===== config.mk =====
export PLATFORM = ihp-sg13g2
export DESIGN_NAME = fetch_unit
export DESIGN_NICKNAME = d
export VERILOG_FILES = /design/src/rtl/fetch_pkg.sv /design/src/rtl/sync_fifo.sv /design/src/rtl/fetch_unit.sv
export SDC_FILE = /design/constraint.sdc
export NUM_CORES = 1
export LEC_CHECK = 0
export ABC_AREA = 1
export BUFFER_PORTS_ARGS = -buffer_cell sg13g2_buf_2
export CORE_ASPECT_RATIO = 1.5
export CORE_MARGIN = 24
export CORE_UTILIZATION = 50
export DETAILED_ROUTE_END_ITERATION = 16
export PLACE_DENSITY = 0.69
export SYNTH_ARGS = -nofsm -noshare
export SYNTH_HDL_FRONTEND = slang
export SYNTH_HIERARCHICAL = 1
export SYNTH_SLANG_ARGS = --single-unit
export TNS_END_PERCENT = 5

===== constraint.sdc =====
create_clock -name clk -period 9.5 [get_ports clk]
set_clock_uncertainty 0.15 [all_clocks]
set_input_delay 0.95 -clock clk [delete_from_list [all_inputs] [get_ports clk]]
set_output_delay 0.95 -clock clk [all_outputs]
set_load 0.01 [all_outputs]

===== src/rtl/fetch_pkg.sv =====
// Shared types and constants for the instruction-fetch front end.
package fetch_pkg;

    typedef enum logic [1:0] {
        FS_IDLE  = 2'd0,
        FS_RUN   = 2'd1,
        FS_DRAIN = 2'd2
    } fetch_state_e;

    localparam logic [31:0] INSTR_NOP = 32'h0000_0013;
    localparam int unsigned PC_STEP   = 4;

endpackage


===== src/rtl/sync_fifo.sv =====
// Synchronous FIFO with flush; DEPTH must be a power of two.
// A push on a full queue is accepted when a pop happens in the same cycle.
module sync_fifo #(
    parameter int unsigned WIDTH = 32,
    parameter int unsigned DEPTH = 4
) (
    input  logic                     clk,
    input  logic                     rst,
    input  logic                     flush,
    input  logic                     push,
    input  logic [WIDTH-1:0]         push_data,
    input  logic                     pop,
    output logic [WIDTH-1:0]         pop_data,
    output logic                     full,
    output logic                     empty,
    output logic [$clog2(DEPTH):0]   count
);

    localparam int unsigned AW = $clog2(DEPTH);

    logic [WIDTH-1:0] mem_q [DEPTH];
    logic [AW-1:0]    rd_ptr_q, rd_ptr_d;
    logic [AW-1:0]    wr_ptr_q, wr_ptr_d;
    logic [AW:0]      count_q, count_d;
    logic             do_push, do_pop;

    always_comb begin
        empty   = (count_q == '0);
        full    = (count_q == (AW+1)'(DEPTH));
        do_pop  = pop && !empty && !flush;
        do_push = push && (!full || do_pop) && !flush;

        rd_ptr_d = rd_ptr_q + AW'(do_pop);
        wr_ptr_d = wr_ptr_q + AW'(do_push);
        count_d  = count_q + (AW+1)'(do_push) - (AW+1)'(do_pop);
        if (flush) begin
            rd_ptr_d = '0;
            wr_ptr_d = '0;
            count_d  = '0;
        end
    end

    always_ff @(posedge clk or posedge rst) begin
        if (rst) begin
            rd_ptr_q <= '0;
            wr_ptr_q <= '0;
            count_q  <= '0;
        end else begin
            rd_ptr_q <= rd_ptr_d;
            wr_ptr_q <= wr_ptr_d;
            count_q  <= count_d;
        end
    end

    always_ff @(posedge clk) begin
        if (do_push) begin
            mem_q[wr_ptr_q] <= push_data;
        end
    end

    assign pop_data = mem_q[rd_ptr_q];
    assign count    = count_q;

endmodule


===== src/rtl/fetch_unit.sv =====
// Instruction-fetch front end: credit-limited requests, in-order responses,
// redirect flush with in-flight drain. Optional same-cycle bypass: FETCH_BYPASS_EN.
module fetch_unit
    import fetch_pkg::*;
#(
    parameter int unsigned           DATA_WIDTH = 32,
    parameter int unsigned           ADDR_WIDTH = 32,
    parameter int unsigned           FIFO_DEPTH = 4,
    parameter logic [ADDR_WIDTH-1:0] RESET_PC   = '0
) (
    input  logic                  clk,
    input  logic                  rst,
    input  logic                  redirect_valid,
    input  logic [ADDR_WIDTH-1:0] redirect_pc,
    output logic                  imem_req_valid,
    input  logic                  imem_req_ready,
    output logic [ADDR_WIDTH-1:0] imem_req_addr,
    input  logic                  imem_resp_valid,
    input  logic [DATA_WIDTH-1:0] imem_resp_data,
    output logic                  instr_valid,
    input  logic                  instr_ready,
    output logic [DATA_WIDTH-1:0] instr,
    output logic [ADDR_WIDTH-1:0] instr_pc,
    output logic [ADDR_WIDTH-1:0] pcplus4
);

    localparam int unsigned CW        = $clog2(FIFO_DEPTH) + 1;
    localparam int unsigned OW        = DATA_WIDTH + ADDR_WIDTH;
    localparam logic [CW:0] DEPTH_LIM = (CW+1)'(FIFO_DEPTH);

`ifdef FETCH_BYPASS_EN
    localparam bit BYPASS = 1'b1;
`else
    localparam bit BYPASS = 1'b0;
`endif

    fetch_state_e          state_q, state_d;
    logic [ADDR_WIDTH-1:0] fetch_pc_q, fetch_pc_d;
    logic [CW-1:0]         inflight_q, inflight_d;
    logic [CW-1:0]         drop_cnt_q, drop_cnt_d;

    logic                  rq_push, rq_pop, rq_full, rq_empty;
    logic [CW-1:0]         rq_count;
    logic [ADDR_WIDTH-1:0] rq_head;

    logic                  oq_push, oq_pop, oq_flush, oq_full, oq_empty;
    logic [CW-1:0]         oq_count;
    logic [OW-1:0]         oq_head, oq_wdata;

    logic                  resp, accept, credit, bypass;
    logic [ADDR_WIDTH-1:0] head_pc;
    logic [DATA_WIDTH-1:0] head_data;
    logic                  unused_ok;

    sync_fifo #(.WIDTH(ADDR_WIDTH), .DEPTH(FIFO_DEPTH)) u_req_q (
        .clk(clk), .rst(rst), .flush(1'b0),
        .push(rq_push), .push_data(fetch_pc_q),
        .pop(rq_pop), .pop_data(rq_head),
        .full(rq_full), .empty(rq_empty), .count(rq_count)
    );

    sync_fifo #(.WIDTH(OW), .DEPTH(FIFO_DEPTH)) u_out_q (
        .clk(clk), .rst(rst), .flush(oq_flush),
        .push(oq_push), .push_data(oq_wdata),
        .pop(oq_pop), .pop_data(oq_head),
        .full(oq_full), .empty(oq_empty), .count(oq_count)
    );

    always_comb begin
        resp   = imem_resp_valid && (inflight_q != '0);
        credit = ({1'b0, inflight_q} + {1'b0, oq_count}) < DEPTH_LIM;
        bypass = BYPASS && (state_q == FS_RUN) && !redirect_valid && resp && oq_empty;

        state_d        = state_q;
        fetch_pc_d     = fetch_pc_q;
        drop_cnt_d     = drop_cnt_q;
        imem_req_valid = 1'b0;
        oq_push        = 1'b0;
        oq_flush       = 1'b0;
        rq_pop         = resp;
        oq_wdata       = {rq_head, imem_resp_data};
        oq_pop         = !oq_empty && instr_ready && !redirect_valid;

        case (state_q)
            FS_IDLE: state_d = FS_RUN;
            FS_RUN, FS_DRAIN: begin
                // Every outstanding response, including one arriving now, is dropped.
                if (redirect_valid) begin
                    oq_flush   = 1'b1;
                    fetch_pc_d = {redirect_pc[ADDR_WIDTH-1:2], 2'b00};
                    drop_cnt_d = inflight_q - CW'(resp);
                    state_d    = (drop_cnt_d != '0) ? FS_DRAIN : FS_RUN;
                end else if (state_q == FS_RUN) begin
                    imem_req_valid = credit;
                    oq_push        = resp && !(bypass && instr_ready);
                end else if (resp) begin
                    drop_cnt_d = drop_cnt_q - CW'(1);
                    if (drop_cnt_q == CW'(1)) begin
                        state_d = FS_RUN;
                    end
                end
            end
            default: state_d = FS_IDLE;
        endcase

        accept  = imem_req_valid && imem_req_ready;
        rq_push = accept;
        if (accept) begin
            fetch_pc_d = fetch_pc_q + ADDR_WIDTH'(PC_STEP);
        end
        inflight_d = inflight_q + CW'(accept) - CW'(resp);
    end

    always_comb begin
        head_pc     = oq_head[OW-1:DATA_WIDTH];
        head_data   = oq_head[DATA_WIDTH-1:0];
        instr_valid = !oq_empty;
        if (bypass) begin
            head_pc     = rq_head;
            head_data   = imem_resp_data;
            instr_valid = 1'b1;
        end
        instr    = instr_valid ? head_data : DATA_WIDTH'(INSTR_NOP);
        instr_pc = instr_valid ? head_pc : '0;
        pcplus4  = instr_valid ? head_pc + ADDR_WIDTH'(PC_STEP) : '0;
    end

    always_ff @(posedge clk or posedge rst) begin
        if (rst) begin
            state_q    <= FS_IDLE;
            fetch_pc_q <= RESET_PC;
            inflight_q <= '0;
            drop_cnt_q <= '0;
        end else begin
            state_q    <= state_d;
            fetch_pc_q <= fetch_pc_d;
            inflight_q <= inflight_d;
            drop_cnt_q <= drop_cnt_d;
        end
    end

    assign imem_req_addr = fetch_pc_q;
    assign unused_ok     = ^{rq_full, rq_empty, rq_count, oq_full, redirect_pc[1:0]};

endmodule


==> results of run 1 <==
==> sequential cells by signal (all words and copies together), names as in the netlist <==
signal / flops
u_out_q/mem_q: 256
u_out_q/count: 3
u_req_q/wr_ptr_q: 2
imem_req_addr: 30
drop_cnt_q: 3
u_out_q/rd_ptr_q: 2
state_q: 2
u_out_q/wr_ptr_q: 2
u_req_q/mem_q: 128
u_req_q/count: 3
inflight_q: 3
u_req_q/rd_ptr_q: 2
==> critical path, stage by stage, from the launching register on <==
cell and delay (ns):
dfrbpq_1 0.26, inv_1 0.18, buf_1 0.20, nand2_1 0.08
a22oi_1 0.13, inv_1 0.09, nor3_2 0.19, nand2_1 0.14
nor3_2 0.14, nand2_1 0.14, nor3_2 0.16, nand2_1 0.15
nor3_2 0.20, and2_1 0.17, nand2_2 0.09, nor4_2 0.18
nand2_1 0.17, nor3_2 0.24, nand2_2 0.13, nor3_1 0.13
nand3_1 0.26, nor2_1 0.14, nor2_1 0.06, nor3_1 0.19
buf_2 0.15
==> layout make-up <==
class / count / share of cell area (%)
Clock buffer: 65 / 6.41
Clock inverter: 1 / 0.0237
Inverter: 95 / 1.15
Multi-Input combinational cell: 1300 / 33.0
Sequential cell: 436 / 46.4
Tie cell: 398 / 6.28
Timing Repair Buffer: 375 / 6.69
==> worst min-delay path by stage <==
stage / from / to / slack (ns) / depth (start not counted)
after floorplan: u_out_q/wr_ptr_q[0] / u_out_q/wr_ptr_q[0] / 0.12 / 2
after global placement: u_out_q/wr_ptr_q[0] / u_out_q/wr_ptr_q[0] / 0.14 / 2
after detailed placement: u_req_q/wr_ptr_q[0] / u_req_q/wr_ptr_q[0] / 0.15 / 2
after CTS: u_out_q/wr_ptr_q[0] / u_out_q/wr_ptr_q[0] / 0.16 / 2
after global routing: u_req_q/mem_q[0][15] / u_req_q/mem_q[0][15] / 0.17 / 1
final: u_out_q/wr_ptr_q[0] / u_out_q/wr_ptr_q[0] / 0.15 / 2
==> power breakdown <==
group | total, mW | switching [mW] | internal (mW)
clock | 1.52 | 0.525 | 0.995
combinational | 1.59 | 0.898 | 0.696
sequential | 3.39 | 0.229 | 3.16
==> routing by layer <==
layer	vias up	wire length [um]	GRT usage [%]	share of wire (%)
Metal1	8178	-	-	-
Metal2	7047	39900	22.2	53
Metal3	250	34000	14.6	45
Metal4	2	1450	0.0827	1.9
Metal5	-	4	0	0.0053
==> stage by stage <==
stage | setup WS [ns] | hold WS (ns)
2_1_floorplan | 5.65 | 0.123
3_3_place_gp | 4.42 | 0.136
3_5_place_dp | 4.32 | 0.146
4_1_cts | 3.96 | 0.159
5_1_grt | 3.51 | 0.170
6_report | 4.17 | 0.150
==> placed cells by master, fill, tap and decap left out, drive strengths merged, types with 12 or more instances in the layout <==
cell type,count
nand3,19
nand2b,15
nor2,103
tielo,14
buf,440
inv,96
nor2b,49
mux2,384
tiehi,384
nand2,261
a21o,12
xnor2,12
nor3,52
a21oi,227
o21ai,37
dfrbpq,436
a22oi,111
==> flow_summary.ini, run 1 <==
[run_status]
status = finished, final reports clean

[setup_path]
critPathArrivalTime_ns = 4.23
crit_required_ns = 8.40
r2r_cells = 16
crit_path_end = pcplus4[31]
timing.rr.end = imem_req_addr[30]
worstSetupEndpointType = output port
start_kind = register
r2r-start = imem_req_addr[4]
crit_fanout = 8
reg2reg_setup_slack_ns = 6.08
crit_start = u_out_q/rd_ptr_q[0]
worstSetupPathType = reg -> out

[detailed_routing]
drtIter0Drc = 728
detail_route.wl_per_cell_um = 28.2
via_per_inst = 5.80
firstDrtPassIters = 5
wl_um = 75400
vias = 15477
drtAntennaViolNets = 0
drc = 0

[floorplan]
core_um2 = 76500
die_h_um = 389
rows = 89
num_tap_cells = 0
start_util_pct = 50.8
die_x_um = 276
io_pins = 200
dieArea_um2 = 107000

[final_layout]
drive_gt1_share_pct = 11.7
multi_input_area_um2 = 15200
insertedDiodeCount = 0
fill_cells = 3846
nets = 2740
seq_area_um2 = 21400
finish.utilization_pct = 60.1
layoutNonFillerInstCount = 2670
syn2layout_area_growth_pct = 18.3
finalInstanceArea_um2 = 46000

[timing]
worst_slew_pin_slew_ns = 0.388
fmax_mhz = 187
relSlewSlack_pct = 84.5
setup_viol = 0
rsz0062_at_grt = false
drv_fanout = 0
fin_crit_ns = 5.33
tns_ns = 0
hold_viol_final = 0
slew_viol_final = 0
finalCritPeriodShare_pct = 56.2

[place]
dp.final_hpwl_um = 58600
gp_congestion = 0.544
post-place-cells = 2604
dpl_cell_area_um2 = 43000
port_buffers = 195

[global_routing]
grt_start_max_net_pins = 9
grt_pass1_vias = 16513
grt_pass1_wl_um = 116000
grt_use_total_pct = 9.03
antenna_found_initial = 0
gr-total-overflow = 0

[clock_tree]
cts_tree = done
htree_levels = 3
clk_pin_slew_ns = 0.02
numCtsBuffers = 64
clk_latency_ns = 0.29
cts_sinks = 436
postCtsSetupBuffers = 0
hold_buffers = 0
cts_root_buf = buf_16
cts_resized = 0
clock_path_buffers = 3

[synthesis]
yosysWarnings = 5
syn_avg_cell_area_um2 = 19.8
synthesis.area_um2 = 38900
syn_inst = 1966

[power_and_ir_drop]
powerDensity_nw_per_um2 = 141
max-vdd-ir-drop_uv = 2460
leakage_nw = 2180
power_mw = 6.50

[job]
drv_cap = 0

[min_path]
worst_hold_path_type = reg -> reg
Power figures use the tool's default switching activity.
==> inputs of run 2 (changes only) <==
--- a/config.mk
+++ b/config.mk
@@ -11,7 +11,7 @@
 export CORE_MARGIN = 24
 export CORE_UTILIZATION = 50
 export DETAILED_ROUTE_END_ITERATION = 16
-export PLACE_DENSITY = 0.69
+export PLACE_DENSITY = 0.72
 export SYNTH_ARGS = -nofsm -noshare
 export SYNTH_HDL_FRONTEND = slang
 export SYNTH_HIERARCHICAL = 1
==> constraint.sdc (replaced) <==
create_clock -name clk -period 4.6 [get_ports clk]
set_clock_uncertainty 0.15 [all_clocks]
set_input_delay 0.46 -clock clk [delete_from_list [all_inputs] [get_ports clk]]
set_output_delay 0.46 -clock clk [all_outputs]
set_load 0.01 [all_outputs]
==> flow_summary.ini, run 2 (synthesized netlist as in run 1, its figures left out) <==
[clock_tree]
numCtsBuffers = 64
hold_buffers = 0
htree_levels = 3
cts_sinks = 436
clock_path_buffers = 3
clk_pin_slew_ns = 0.02
cts_tree = done
clk_latency_ns = 0.29
cts_root_buf = buf_16

[detailed_routing]
detail_route.wl_per_cell_um = 27.9
via_per_inst = 5.74
drtAntennaViolNets = 0
firstDrtPassIters = 5
wl_um = 75100
drc = 0
vias = 15427
drtIter0Drc = 754

[power_and_ir_drop]
leakage_nw = 2160
powerDensity_nw_per_um2 = 292
max-vdd-ir-drop_uv = 12200

[final_layout]
largest_register = u_out_q/mem_q
final_cell_mix = 436 x dfrbpq_1, 384 x tiehi, 380 x mux2_1
syn2layout_area_growth_pct = 18.8
fill_cells = 3896
layoutNonFillerInstCount = 2687
largest_register_ffs = 256
final_common_cell = dfrbpq_1
drive_gt1_share_pct = 12.2
insertedDiodeCount = 0
nets = 2757

[setup_path]
crit_required_ns = 3.99
r2r-start = imem_req_addr[3]
start_kind = register
worstSetupPathType = reg -> out
critPathArrivalTime_ns = 3.61
worstSetupEndpointType = output port
crit_fanout = 8
reg2reg_setup_slack_ns = 1.21
r2r_cells = 17
timing.rr.end = imem_req_addr[31]

[floorplan]
die_h_um = 389
start_util_pct = 50.8
rows = 89
core_um2 = 76500
dieArea_um2 = 107000
io_pins = 200
die_x_um = 276
num_tap_cells = 0

[timing]
holdWs_ns = 0.151
tns_ns = 0
slew_viol_final = 0
drv_fanout = 0
hold_viol_final = 0
fin_crit_ns = 4.22
fmax_mhz = 237
setup_viol = 0
relSlewSlack_pct = 77.3
postLayoutSetupSlackWorst_ns = 0.381
finalCritPeriodShare_pct = 91.7
worst_slew_pin_slew_ns = 0.569

[place]
port_buffers = 195
post-place-cells = 2607
pre_cts_ws_ns = 0.148
gp_congestion = 0.544
dp.final_hpwl_um = 58100

[global_routing]
antenna_found_initial = 0
grt_pass1_wl_um = 116000
grt_use_total_pct = 9.02
grt_start_max_net_pins = 9
grt_pass1_vias = 16421
gr-total-overflow = 0

[min_path]
worst_hold_path_type = reg -> reg
worstHoldPathCells = 2
whs_endpoint = u_req_q/wr_ptr_q[0]
min_from = u_req_q/wr_ptr_q[0]

[run_status]
status = finished, final reports clean

[job]
drv_cap = 0
[run 2: changes by cell type in the layout (fill, tap and decap cells not counted), sizes merged]
cell,before,now
buf,440,457
[run 2: worst max-delay path: stages, from the launching register on]
cell and delay (ns):
dfrbpq_1 0.23, buf_4 0.15, buf_2 0.12, a21oi_1 0.07, a22oi_1 0.15, nand2_2 0.10
nor3_2 0.15, nand2_2 0.09, nor3_2 0.16, nand2_2 0.10, nor3_2 0.17, nand2_2 0.10
nor3_2 0.14, and2_1 0.15, nand2_2 0.09, nor4_2 0.21, nand2_2 0.11, nor3_2 0.13
buf_8 0.11, nand2_2 0.07, nor3_1 0.11, nand3_1 0.10, buf_4 0.12, nor2_1 0.09
nor2_1 0.05, nor3_1 0.12, buf_2 0.12
[run 2: worst max-delay path by stage]
| stage | startpoint | endpoint | slack (ns) | depth (start not counted) |
|---|---|---|---|---|
| floorplan | u_out_q/rd_ptr_q[0] | pcplus4[31] | 1.24 | 25 |
| global placement | u_out_q/rd_ptr_q[0] | pcplus4[31] | 0.36 | 24 |
| detailed placement | u_out_q/rd_ptr_q[0] | pcplus4[31] | 0.15 | 24 |
| CTS | u_out_q/rd_ptr_q[0] | pcplus4[31] | 0.0007 | 26 |
| global route | u_out_q/rd_ptr_q[0] | pcplus4[31] | -0.04 | 26 |
| finish | u_out_q/rd_ptr_q[0] | pcplus4[31] | 0.38 | 26 |
[run 2: final cells by class]
cell class,instances,area [um^2],share of cell area (%)
Sequential cell,436,21400,46.2
Multi-Input combinational cell,1300,15200,32.9
Timing Repair Buffer,392,3250,7.03
Clock buffer,65,2950,6.38
Tie cell,398,2890,6.25
Inverter,95,530,1.15
Clock inverter,1,10.9,0.0236
[run 2: layer usage]
metal,up-vias,share of wire [%],track usage (%),routed length (um)
Metal4,4,1.7,0.0709,1300
Metal2,6970,52,21.7,39300
Metal5,-,0.031,0,23
Metal3,237,46,14.9,34500
Metal1,8216,-,-,-
[run 2: through the flow]
stage	util [%]	area (um^2)	total power, mW
2_1_floorplan	-	41700	9.00
3_3_place_gp	56.3	43100	10.3
3_5_place_dp	56.3	43100	10.4
4_1_cts	60.2	46000	13.5
5_1_grt	60.3	46200	14.1
6_report	60.3	46200	13.5
[run 2: power by group]
group / switching [mW] / total, mW / internal [mW]
combinational: 1.89 / 3.34 / 1.45
clock: 1.09 / 3.15 / 2.05
sequential: 0.466 / 6.98 / 6.52
total: 3.45 / 13.5 / 10.0
[run 2: timing repair]
item | in CTS | in global routing
setup buffers | 1 | 14
resized for setup | 0 | 12
pin swaps | 0 | 9
setup endpoints to repair | 2 | 8
==> inputs of run 3 (changes only) <==
--- a/config.mk
+++ b/config.mk
@@ -11,7 +11,7 @@
 export CORE_MARGIN = 24
 export CORE_UTILIZATION = 50
 export DETAILED_ROUTE_END_ITERATION = 16
-export PLACE_DENSITY = 0.72
+export PLACE_DENSITY = 0.69
 export SYNTH_ARGS = -nofsm -noshare
 export SYNTH_HDL_FRONTEND = slang
 export SYNTH_HIERARCHICAL = 1
==> constraint.sdc (replaced) <==
create_clock -name clk -period 4.88 [get_ports clk]
set_clock_uncertainty 0.15 [all_clocks]
set_input_delay 0.488 -clock clk [delete_from_list [all_inputs] [get_ports clk]]
set_output_delay 0.488 -clock clk [all_outputs]
set_load 0.01 [all_outputs]
==> flow_summary.ini, run 3 (synthesized netlist as in run 1, its figures left out) <==
[final_layout]
final_cell_mix = 435 x dfrbpq_1, 384 x tiehi, 380 x mux2_1
nets = 2747
drive_gt1_share_pct = 11.8
largest_register_ffs = 256
largest_register = u_out_q/mem_q
layoutNonFillerInstCount = 2677
final_common_cell = dfrbpq_1
finalInstanceArea_um2 = 46100
syn2layout_area_growth_pct = 18.5
insertedDiodeCount = 0
fill_cells = 3879

[global_routing]
grt_pass1_vias = 16423
grt_use_total_pct = 9.00
grt_pass1_wl_um = 115000
gr-total-overflow = 0
antenna_found_initial = 0
grt_start_max_net_pins = 9

[detailed_routing]
drc = 0
drtIter0Drc = 739
via_per_inst = 5.81
detail_route.wl_per_cell_um = 28.0
drtAntennaViolNets = 0
wl_um = 75000
vias = 15565
firstDrtPassIters = 4

[place]
dp.final_hpwl_um = 58300
gp_congestion = 0.542
pre_cts_ws_ns = 0.371
port_buffers = 195
dpl_cell_area_um2 = 43100
post-place-cells = 2609

[setup_path]
critPathArrivalTime_ns = 3.82
r2r_cells = 16
timing.rr.end = imem_req_addr[30]
worstSetupEndpointType = output port
crit_required_ns = 4.24
reg2reg_setup_slack_ns = 1.45
r2r-start = imem_req_addr[4]
start_kind = register
crit_fanout = 8
worstSetupPathType = reg -> out

[min_path]
worst_hold_path_type = reg -> reg
min_from = u_req_q/wr_ptr_q[0]
whs_endpoint = u_req_q/wr_ptr_q[0]
worstHoldPathCells = 2

[floorplan]
dieArea_um2 = 107000
rows = 89
io_pins = 200
core_um2 = 76500
start_util_pct = 50.8
die_h_um = 389
die_x_um = 276
num_tap_cells = 0

[timing]
drv_fanout = 0
slew_viol_final = 0
fmax_mhz = 224
fin_crit_ns = 4.46
relSlewSlack_pct = 78.8
postLayoutSetupSlackWorst_ns = 0.422
finalCritPeriodShare_pct = 91.3
setup_viol = 0
worst_slew_pin_slew_ns = 0.531
hold_viol_final = 0

[clock_tree]
cts_sinks = 436
numCtsBuffers = 64
clk_pin_slew_ns = 0.02
clock_path_buffers = 3
hold_buffers = 0
clk_latency_ns = 0.29
cts_root_buf = buf_16
cts_tree = done
htree_levels = 3

[power_and_ir_drop]
leakage_nw = 2170
powerDensity_nw_per_um2 = 275
max-vdd-ir-drop_uv = 6900
power_mw = 12.7

[run_status]
status = finished, final reports clean

[job]
drv_cap = 0
==> run 3: cell types whose count changed in the layout (fill, tap and decap cells not counted), sizes merged <==
cell,before,now
buf,457,447
==> run 3: how the worst max path moves through the flow <==
stage | from | end | slack [ns] | cells after the start
detailed placement | u_out_q/rd_ptr_q[0] | pcplus4[31] | 0.37 | 24
CTS | u_out_q/rd_ptr_q[0] | pcplus4[31] | 0.003 | 24
floorplan | u_out_q/rd_ptr_q[0] | pcplus4[31] | 1.49 | 25
global route | u_out_q/rd_ptr_q[0] | pcplus4[31] | -0.01 | 26
global placement | u_out_q/rd_ptr_q[0] | pcplus4[31] | 0.44 | 24
finish | u_out_q/rd_ptr_q[0] | pcplus4[31] | 0.42 | 26
==> run 3: routing by layer <==
layer / GRT usage [%] / up-vias / wire [um]
Metal4: 0.0394 / 2 / 1410
Metal3: 15.0 / 269 / 34800
Metal1: - / 8177 / -
Metal5: 0 / - / 8
Metal2: 21.6 / 7117 / 38800
==> run 3: final cells by class <==
cell class                 count  area, um^2  area share [%]
clock buffer                  65        2950            6.40
timing repair buffer         382        3150            6.84
inverter                      95         528            1.15
sequential                   436       21400            46.4
multi-input combinational   1300       15200            33.0
tie                          398        2890            6.27
clock inverter                 1        10.9          0.0236
==> run 3: through the flow <==
| step | hold WS, ns | setup TNS, ns | util, % |
|---|---|---|---|
| floorplan | 0.123 | 0 | - |
| global placement | 0.133 | 0 | 56.3 |
| detailed placement | 0.144 | 0 | 56.3 |
| CTS | 0.151 | 0 | 60.1 |
| global route | 0.170 | -0.0135 | 60.2 |
| finish | 0.152 | 0 | 60.2 |
==> run 3: power breakdown <==
group | internal [mW] | switching (mW)
clock network | 1.94 | 1.03
registers | 6.15 | 0.446
logic | 1.35 | 1.76
total | 9.44 | 3.24
==> run 3: what timing repair did <==
item	4_1_cts	5_1_grt
resized for setup	0	1
setup buffers	0	2
endpoints found under the setup margin	0	5
==> run 3: critical path, stage by stage, from the launching register on <==
cell and delay (ns):
dfrbpq_2 0.26, buf_1 0.16, buf_1 0.17, a21oi_1 0.10
a22oi_1 0.13, inv_1 0.10, nor3_2 0.16, nand2_1 0.13
nor3_2 0.13, nand2_1 0.13, nor3_2 0.14, nand2_1 0.14
nor3_2 0.19, and2_1 0.17, nand2_2 0.09, nor4_2 0.18
nand2_1 0.15, nor3_2 0.14, buf_8 0.11, nand2_2 0.07
nor3_1 0.11, nand3_1 0.09, buf_4 0.12, nor2_1 0.09
nor2_1 0.06, nor3_1 0.10, buf_2 0.11
